--- config.mk ---
export PLATFORM = asap7
export DESIGN_NAME = memory_stage
export DESIGN_NICKNAME = d
export VERILOG_FILES = /design/src/rtl/memory_stage.sv
export SDC_FILE = /design/constraint.sdc
export NUM_CORES = 1
export LEC_CHECK = 0
export BUFFER_PORTS_ARGS = -buffer_cell BUFx3_ASAP7_75t_R
export CORE_ASPECT_RATIO = 0.75
export CORE_MARGIN = 0.5
export CORE_UTILIZATION = 50
export CORNER = TC
export DETAILED_ROUTE_END_ITERATION = 8
export PLACE_DENSITY = 0.88
export SLEW_MARGIN = 20
export SYNTH_ARGS = -nofsm -noshare
export SYNTH_HDL_FRONTEND = slang
export SYNTH_SLANG_ARGS = --single-unit
--- constraint.sdc ---
# times in ps, capacitances in fF
create_clock -name clk -period 1080 [get_ports clk]
set_input_delay 324 -clock clk [delete_from_list [all_inputs] [get_ports clk]]
set_output_delay 324 -clock clk [all_outputs]
set_load 1 [all_outputs]
--- src/rtl/memory_stage.sv ---
// rtl/memory_stage.sv - load/store pipeline stage with aligned data-memory bus access
module memory_stage #(
    parameter int TIMEOUT_CYCLES = 255
) (
    input  logic        clk,
    input  logic        rstn_i,
    input  logic        valid_i,
    output logic        ready_o,
    input  logic [31:0] instr_i,
    input  logic [31:0] result_i,
    input  logic [31:0] rs2_i,
    output logic        valid_o,
    input  logic        ready_i,
    output logic [31:0] instr_o,
    output logic [31:0] data_o,
    output logic        misaligned_o,
    output logic        bus_err_o,
    output logic        mem_req_o,
    output logic        mem_we_o,
    output logic [31:0] mem_addr_o,
    output logic [3:0]  mem_be_o,
    output logic [31:0] mem_wdata_o,
    input  logic        mem_gnt_i,
    input  logic        mem_rvalid_i,
    input  logic [31:0] mem_rdata_i
);
    localparam logic [6:0]  OP_LOAD   = 7'b0000011;
    localparam logic [6:0]  OP_STORE  = 7'b0100011;
    localparam logic [15:0] CNT_LIMIT = 16'(TIMEOUT_CYCLES - 1);

    typedef enum logic [1:0] {IDLE, REQ, WAIT, DONE} state_t;
    state_t state, state_next;

    logic [31:0] instr_q, addr_q, rs2_q, data_q;
    logic        mis_q, err_q;
    logic [15:0] cnt;

    // decode of the incoming instruction; only meaningful on the accept edge
    logic [2:0] f3_in;
    logic       is_load_in, is_store_in, legal_in, aligned_in, pass_in, fault_in;

    always_comb begin
        f3_in       = instr_i[14:12];
        is_load_in  = (instr_i[6:0] == OP_LOAD);
        is_store_in = (instr_i[6:0] == OP_STORE);
        legal_in    = 1'b0;
        if (is_load_in)
            legal_in = f3_in inside {3'b000, 3'b001, 3'b010, 3'b100, 3'b101};
        else if (is_store_in)
            legal_in = f3_in inside {3'b000, 3'b001, 3'b010};
        case (f3_in[1:0])
            2'b01:   aligned_in = !result_i[0];
            2'b10:   aligned_in = (result_i[1:0] == 2'b00);
            default: aligned_in = 1'b1;
        endcase
        pass_in  = !is_load_in && !is_store_in;
        fault_in = !pass_in && !(legal_in && aligned_in);
    end

    logic        is_store_q, cnt_hit;
    logic [2:0]  f3_q;
    logic [1:0]  lane;
    logic [3:0]  be;
    logic [31:0] wdata, lane_data, load_val;

    assign is_store_q = (instr_q[6:0] == OP_STORE);
    assign f3_q       = instr_q[14:12];
    assign lane       = addr_q[1:0];
    assign cnt_hit    = (cnt == CNT_LIMIT);

    always_comb begin
        case (f3_q[1:0])
            2'b00: begin
                be    = 4'b0001 << lane;
                wdata = {4{rs2_q[7:0]}};
            end
            2'b01: begin
                be    = 4'b0011 << lane;
                wdata = {2{rs2_q[15:0]}};
            end
            default: begin
                be    = 4'b1111;
                wdata = rs2_q;
            end
        endcase
        lane_data = mem_rdata_i >> {lane, 3'b000};
        case (f3_q)
            3'b000:  load_val = {{24{lane_data[7]}}, lane_data[7:0]};
            3'b001:  load_val = {{16{lane_data[15]}}, lane_data[15:0]};
            3'b100:  load_val = {24'h0, lane_data[7:0]};
            3'b101:  load_val = {16'h0, lane_data[15:0]};
            default: load_val = mem_rdata_i;
        endcase
    end

    always_ff @(posedge clk or negedge rstn_i) begin
        if (!rstn_i) state <= IDLE;
        else         state <= state_next;
    end

    // a response in the timeout cycle is checked first, so it wins over the error
    always_comb begin
        state_next = state;
        case (state)
            IDLE: if (valid_i) state_next = (pass_in || fault_in) ? DONE : REQ;
            REQ: begin
                if (mem_gnt_i)    state_next = is_store_q ? DONE : WAIT;
                else if (cnt_hit) state_next = DONE;
            end
            WAIT: if (mem_rvalid_i || cnt_hit) state_next = DONE;
            DONE: if (ready_i) state_next = IDLE;
            default: state_next = IDLE;
        endcase
    end

    always_comb begin
        ready_o      = (state == IDLE);
        valid_o      = (state == DONE);
        mem_req_o    = (state == REQ);
        misaligned_o = (state == DONE) && mis_q;
        bus_err_o    = (state == DONE) && err_q;
        mem_we_o     = 1'b0;
        mem_addr_o   = 32'h0;
        mem_be_o     = 4'h0;
        mem_wdata_o  = 32'h0;
        if (state == REQ) begin
            mem_we_o    = is_store_q;
            mem_addr_o  = {addr_q[31:2], 2'b00};
            mem_be_o    = be;
            mem_wdata_o = is_store_q ? wdata : 32'h0;
        end
    end

    assign instr_o = instr_q;
    assign data_o  = data_q;

    always_ff @(posedge clk or negedge rstn_i) begin
        if (!rstn_i) begin
            instr_q <= 32'h0;
            addr_q  <= 32'h0;
            rs2_q   <= 32'h0;
            data_q  <= 32'h0;
            mis_q   <= 1'b0;
            err_q   <= 1'b0;
            cnt     <= 16'h0;
        end else begin
            case (state)
                IDLE: if (valid_i) begin
                    instr_q <= instr_i;
                    addr_q  <= result_i;
                    rs2_q   <= rs2_i;
                    data_q  <= pass_in ? result_i : 32'h0;
                    mis_q   <= fault_in;
                    err_q   <= 1'b0;
                end
                REQ: if (!mem_gnt_i && cnt_hit) err_q <= 1'b1;
                WAIT: begin
                    if (mem_rvalid_i) data_q <= load_val;
                    else if (cnt_hit) err_q <= 1'b1;
                end
                default: ;
            endcase
            if (state_next != state && (state_next == REQ || state_next == WAIT))
                cnt <= 16'h0;
            else if (state == REQ || state == WAIT)
                cnt <= cnt + 16'd1;
        end
    end
endmodule

==> impl_metrics.json, run 1 <==
{
  "cts_tree": "done",
  "tritoncts_num_sinks": 148,
  "synth_top_area_share_pct": 46.6,
  "p_seq_share_pct": 34.1,
  "grt_use_total_pct": 13.3,
  "gp_congestion": 0.589,
  "htree_num_levels": 4,
  "switchingPower_uw": 354,
  "netlist_instances": 874,
  "postCtsHoldBufs": 0,
  "worstRegToRegCells": 10,
  "final_cell_mix": "BUFx3, AO21x1, DFFASRHQNx1, TIEHIx1, NOR2x1",
  "tightest_slew_ps": 243,
  "rows": 49,
  "final_common_cell": "BUFx3",
  "p_comb_share_pct": 49.1,
  "relSlewSlack_pct": 24.0,
  "yosys.area_share.simple_pct": 20.2,
  "crit_path_start_kind": "flip-flop",
  "place_hpwl_um": 2260,
  "drive_above_1_share_pct": 36.6,
  "syn_area_sq_um": 121,
  "grt_max_degree": 113,
  "clock-root-buffer": "BUFx4",
  "hp-class": "reg -> reg",
  "yosys.area_share.xor_xnor_pct": 1.20,
  "vias": 9877,
  "grt_pass1_wl_um": 4620,
  "finalMaxSlewViolations": 0,
  "numPortBuffers": 269,
  "synth_fa_ha_area_share_pct": 0,
  "p_int_uw": 569,
  "cts_resized": 0,
  "avgSynthCellArea_sq_um": 0.138,
  "r2r_end": "cnt[7]$_DFFE_PN0P_",
  "cap_violations": 0,
  "synth_area_leaders": "DFFASRHQNx1, AO21x1, NOR2x1, AND2x2, BUFx2",
  "post-cts-setup-buffer-count": 0,
  "io_pins": 272,
  "powerDensity_nw_per_um2": 5920,
  "cp.arrival_ps": 567,
  "grt_overflow": 0,
  "worst_setup_path_end_kind": "primary output",
  "p_sw_share_pct": 38.3,
  "yosysWarnings": 1,
  "min_from": "mis_q$_DFFE_PN0P_",
  "clock.fmax_mhz": 1120,
  "synth_compound_area_share_pct": 24.6,
  "grt_pass1_vias": 8960,
  "diodes": 0,
  "yosysSeqAreaShare_pct": 46.6,
  "core_sq_um": 236,
  "wl_per_cell_um": 2.22,
  "fin_util_pct": 65.9,
  "drt_iter0_markers": 276,
  "setup-violations-final": 0,
  "fin_crit_ps": 891,
  "clk_latency_ps": 85,
  "cts_buffers": 17,
  "synth_seq_cells": 148,
  "setup_tns_ps": 0,
  "drt_wl_total_um": 3020,
  "start_util_pct": 51.0,
  "dieArea_sq_um": 273,
  "rrSetupSlack_ps": 479,
  "crit_required_ps": 756,
  "clk_pin_slew_ps": 17,
  "rr_startpoint": "state[0]$_DFF_PN0_",
  "clock_skew_ps": 5.66,
  "viasPerCell": 7.25,
  "finalHoldViolCount": 0,
  "power.leakage_nw": 120,
  "drt-pass1-iter-count": 4,
  "drc": 0,
  "yosysTopAreaCell": "DFFASRHQNx1",
  "synth_cell_types": 35,
  "hold_path_end": "mis_q$_DFFE_PN0P_",
  "whs_path_depth": 1,
  "path_max_fanout": 34,
  "finalCritPeriodShare_pct": 82.5,
  "antenna_left": 0,
  "synth_comb_area_leader": "compound AO/OA/AOI/OAI gates",
  "area_growth_pct": 29.3,
  "outcome": "finished, final reports clean",
  "die_width_um": 18.9,
  "die_h_um": 14.4,
  "cts_buffer_depth": 2,
  "num-nets-final": 1386,
  "rsz0062_at_grt": "false",
  "cp-startpoint": "state[0]$_DFF_PN0_",
  "path_class": "reg -> out",
  "pwr-share-clk_pct": 16.8,
  "ir_drop_v": 0.00173
}
-- Yosys cell counts --
cell         number
AND3x1           34
DFFASRHQNx1     148
BUFx2            63
AO221x1          12
NAND3x1           2
INVx1            83
TIELOx1           1
NAND2x2           1
OR5x1             2
AND3x2            1
AO221x2           1
INVx4             3
AND2x2           81
OA211x2          37
OR3x1            15
AND4x1            2
OR4x1             5
XOR2x2            7
OA21x2            6
AOI211x1          8
AO32x1            2
OAI21x1          10
NAND2x1          29
AOI21x1           2
AND3x4            2
XNOR2x2           2
OA22x2            1
AO22x1           16
AO222x2           3
NOR2x1           88
AND5x1            1
AO21x1          194
OR2x2             8
TIEHIx1           1
BUFx6f            3
-- final cells by class --
class                      count  area [sq um]
fill                        1171          80.7
timing repair buffer         277          25.1
sequential                   148          56.1
clock buffer                  19          3.78
tie                          150          6.56
tap                           98          2.86
clock inverter                13          2.06
multi-input combinational    572          55.4
inverter                      86          3.91
-- power by group through the flow --
stage               Combinational, mW  Clock (mW)  Sequential [mW]
detailed placement              0.446           0            0.317
global placement                0.441           0            0.316
global route                    0.473       0.161            0.319
CTS                             0.448       0.155            0.314
floorplan                       0.346           0            0.297
finish                          0.453       0.155            0.315
-- worst max path at each step --
stage	to	slack (ps)
floorplan	mem_wdata_o[23]	487
global placement	mem_wdata_o[14]	297
detailed placement	mem_wdata_o[13]	286
CTS	mem_wdata_o[13]	194
global route	mem_wdata_o[13]	168
finish	mem_wdata_o[13]	189
-- critical path, stage by stage (launching register included) --
cell and delay [ps]:
DFFASRHQNx1 121, INVx4 25, NAND2x2 99, INVx4 33, NAND2x1 22, OR4x1 59
INVx4 38, OA211x2 53, BUFx3 21
-- stage by stage --
step	area, sq um	cells	power [mW]	worst slack [ps]	hold slack (ps)
2_1_floorplan	127	1022	0.643	487	54.4
3_3_place_gp	149	1328	0.756	297	57.7
3_5_place_dp	149	1328	0.763	286	57.8
4_1_cts	155	1360	0.918	194	57.3
5_1_grt	156	1363	0.953	168	59.1
6_report	156	1363	0.923	189	57.7
-- sequential cells by signal, indices dropped and copies added, names as in the netlist --
name     cells
rs2_q       32
state        2
instr_o     32
err_q        1
mis_q        1
addr_q      32
cnt         16
data_o      32
-- per-layer routing --
metal / global-route usage [%] / vias to the layer above / wire (um)
M1: - / 3555 / -
M2: 32.6 / 5196 / 1060
M3: 22.4 / 940 / 1280
M4: 6.53 / 182 / 510
M5: 4.96 / 2 / 172
M6: 0 / 2 / 0
M7: 0 / - / 0
-- kinds of logic (layout without fill, tap and decap cells) --
kind of cell / count (synthesis) / count (layout)
XOR/XNOR: 9 / 9
AO/OA/AOI/OAI: 292 / 292
other: 2 / 150
flip-flops: 148 / 148
AND/OR/NAND/NOR: 271 / 271
buffers and inverters: 152 / 395
No activity file was read; power rests on OpenSTA's default activity.
==> run 2, diff against run 1 <==
--- a/config.mk
+++ b/config.mk
@@ -5,13 +5,14 @@
 export SDC_FILE = /design/constraint.sdc
 export NUM_CORES = 1
 export LEC_CHECK = 0
+export ABC_AREA = 1
 export BUFFER_PORTS_ARGS = -buffer_cell BUFx3_ASAP7_75t_R
 export CORE_ASPECT_RATIO = 0.75
 export CORE_MARGIN = 0.5
-export CORE_UTILIZATION = 50
+export CORE_UTILIZATION = 49
 export CORNER = TC
 export DETAILED_ROUTE_END_ITERATION = 8
-export PLACE_DENSITY = 0.88
+export PLACE_DENSITY = 0.89
 export SLEW_MARGIN = 20
 export SYNTH_ARGS = -nofsm -noshare
 export SYNTH_HDL_FRONTEND = slang
==> constraint.sdc (replaced) <==
# times in ps, capacitances in fF
create_clock -name clk -period 720 [get_ports clk]
set_input_delay 216 -clock clk [delete_from_list [all_inputs] [get_ports clk]]
set_output_delay 216 -clock clk [all_outputs]
set_load 1 [all_outputs]
==> run 2 against run 1 <==
Clock-buffer cell count decreased by 1; clock power increased by 45%; hold slack got worse by 1.7 ps; wire length increased by 4.2%; global-route usage decreased by 0.49 points; synthesized area increased by 7.6%; register-to-register slack got worse by 270 ps; critical path depth decreased by 2.
==> impl_metrics.json, run 2 <==
{
  "cp.arrival_ps": 485,
  "tritoncts_num_sinks": 148,
  "setup-violations-final": 0,
  "yosysSeqAreaShare_pct": 43.3,
  "finalMaxSlewViolations": 0,
  "yosysTopAreaCell": "DFFASRHQNx1",
  "slowest_stage": "DFFASRHQNx1",
  "relSlewSlack_pct": 22.3,
  "avgSynthCellArea_sq_um": 0.133,
  "gp_congestion": 0.615,
  "final_common_cell": "BUFx3",
  "area_growth_pct": 27.1,
  "syn_area_sq_um": 130,
  "rows": 52,
  "wl_per_cell_um": 2.14,
  "powerDensity_nw_per_um2": 9110,
  "clk_latency_ps": 87,
  "cts_buffer_depth": 2,
  "drive_above_1_share_pct": 32.2,
  "synth_seq_cells": 148,
  "synth.most_common_cell": "AO21x1",
  "grt_pass1_vias": 9446,
  "post-cts-setup-buffer-count": 0,
  "n_fill_cell": 1288,
  "finalHoldViolCount": 0,
  "die_width_um": 19.8,
  "ir_drop_v": 0.00332,
  "netlist_instances": 978,
  "io_pins": 272,
  "drt_wl_total_um": 3150,
  "drt_iter0_markers": 209,
  "netlist_top_cells_count": "AO21x1, DFFASRHQNx1, NOR2x1, INVx1, AND3x1",
  "vias": 10363,
  "postCtsHoldBufs": 0,
  "path_cells": "NOR2x2 > INVx5 > NOR3x2 > INVx1 > NOR2x1 > BUFx3",
  "setup_tns_ps": 0,
  "viasPerCell": 7.03,
  "cts_tree": "done",
  "synth_area_leaders": "DFFASRHQNx1, AO21x1, NOR2x1, OAI21x1, AND3x1",
  "grt_overflow": 0,
  "start_util_pct": 49.3,
  "worst_slack_ps": 19.1,
  "fin_crit_ps": 701,
  "tightest_slew_ps": 249,
  "dieArea_sq_um": 298,
  "place_hpwl_um": 2400,
  "synth_cell_types": 34,
  "dp_worst_setup_slack_ps": 119,
  "diodes": 0,
  "ys.flop_type": "DFFASRHQNx1",
  "path_class": "reg -> out",
  "num-nets-final": 1492,
  "core_sq_um": 263,
  "hp-class": "reg -> reg",
  "path_max_fanout": 35,
  "cp_slowest_stage_delay_ps": 106,
  "antenna_left": 0,
  "outcome": "finished, final reports clean",
  "htree_num_levels": 4,
  "drc": 0,
  "cts_buffers": 17,
  "yosysWarnings": 1,
  "drt-pass1-iter-count": 4,
  "finalCritPeriodShare_pct": 97.3,
  "clock.fmax_mhz": 1430,
  "worst_setup_path_end_kind": "primary output",
  "rsz0062_at_grt": "false",
  "grt_max_degree": 79,
  "clock_skew_ps": 7.46,
  "power.leakage_nw": 125,
  "final_cell_mix": "BUFx3, AO21x1, DFFASRHQNx1, TIEHIx1, NOR2x1",
  "rrSetupSlack_ps": 210,
  "grt_pass1_wl_um": 4790,
  "cts_resized": 0,
  "die_h_um": 15.1,
  "clock-root-buffer": "BUFx4",
  "grt_use_total_pct": 12.8,
  "crit_path_start_kind": "flip-flop",
  "clk_pin_slew_ps": 17,
  "crit_required_ps": 504,
  "cap_violations": 0,
  "numPortBuffers": 269,
  "synthArstFlopShare_pct": 100,
  "synth_top_area_share_pct": 43.3
}
## run 2: cell types whose count changed after synthesis, sizes merged, moves of 24 or more
cell,before,now
AND2,81,56
AND3,37,68
INV,86,110
NOR2,88,143
OA21,6,38
OA211,37,1
OAI21,10,56
## run 2: worst max-delay path: cells and delay by family (launching register included)
kind | cells | cell delay (ps)
simple gates | 3 | 143
buf+inv | 3 | 132
flops | 1 | 106
## run 2: kinds of logic (layout without fill, tap and decap cells)
family / after synthesis / after routing / synth area share, %
flops: 148 / 148 / 43.3
buf+inv: 177 / 422 / 7.85
simple gates: 322 / 322 / 22.9
xor+xnor: 10 / 10 / 1.24
other cells: 2 / 150 / 0.0675
compound gates: 319 / 319 / 24.7
## run 2: area by class of cell
type | instances | area [sq um] | share of cell area (%)
Clock inverter | 14 | 2.49 | 1.51
Timing Repair Buffer | 280 | 24.7 | 15.0
Tie cell | 150 | 6.56 | 3.98
Tap cell | 104 | 3.03 | 1.84
Clock buffer | 18 | 3.54 | 2.15
Multi-Input combinational cell | 651 | 63.3 | 38.4
Sequential cell | 148 | 56.1 | 34.1
Inverter | 110 | 4.97 | 3.02
## run 2: routing by layer
layer | vias to the layer above | GRT usage, % | wire [um]
M1 | 3803 | - | -
M2 | 5488 | 29.5 | 1030
M3 | 881 | 23.2 | 1420
M4 | 179 | 6.52 | 526
M5 | 10 | 4.45 | 169
M6 | 2 | 0 | 2
M7 | - | 0 | 0
## run 2: through the flow
stage / power (mW) / hold slack [ps] / util [%] / area (sq um) / instances
after CTS: 1.50 / 56.1 / 62.6 / 165 / 1475
after floorplan: 1.09 / 54.7 / - / 136 / 1126
after detailed placement: 1.27 / 56.6 / 60.3 / 159 / 1443
final: 1.50 / 56.0 / 62.6 / 165 / 1475
after global routing: 1.55 / 57.7 / 62.6 / 165 / 1475
after global placement: 1.25 / 56.5 / 60.2 / 158 / 1441
## run 2: where the power goes
| group | internal (mW) | switching, mW |
|---|---|---|
| clock network | 0.113 | 0.112 |
| logic | 0.367 | 0.429 |
| registers | 0.384 | 0.0952 |
## run 2: path summary, 6_finish.rpt
check,startpoint,endpoint,depth (start not counted)
hold reg to reg,data_o[21]$_DFFE_PN0P_,data_o[21]$_DFFE_PN0P_,1
setup reg to reg,state[0]$_DFF_PN0_,data_o[3]$_DFFE_PN0P_,8
setup / recovery,state[0]$_DFF_PN0_,mem_wdata_o[8],6
min in group asynchronous,rstn_i,instr_o[18]$_DFFE_PN0P_,1
max in group asynchronous,rstn_i,instr_o[5]$_DFFE_PN0P_,2
hold / removal,data_o[21]$_DFFE_PN0P_,data_o[21]$_DFFE_PN0P_,1
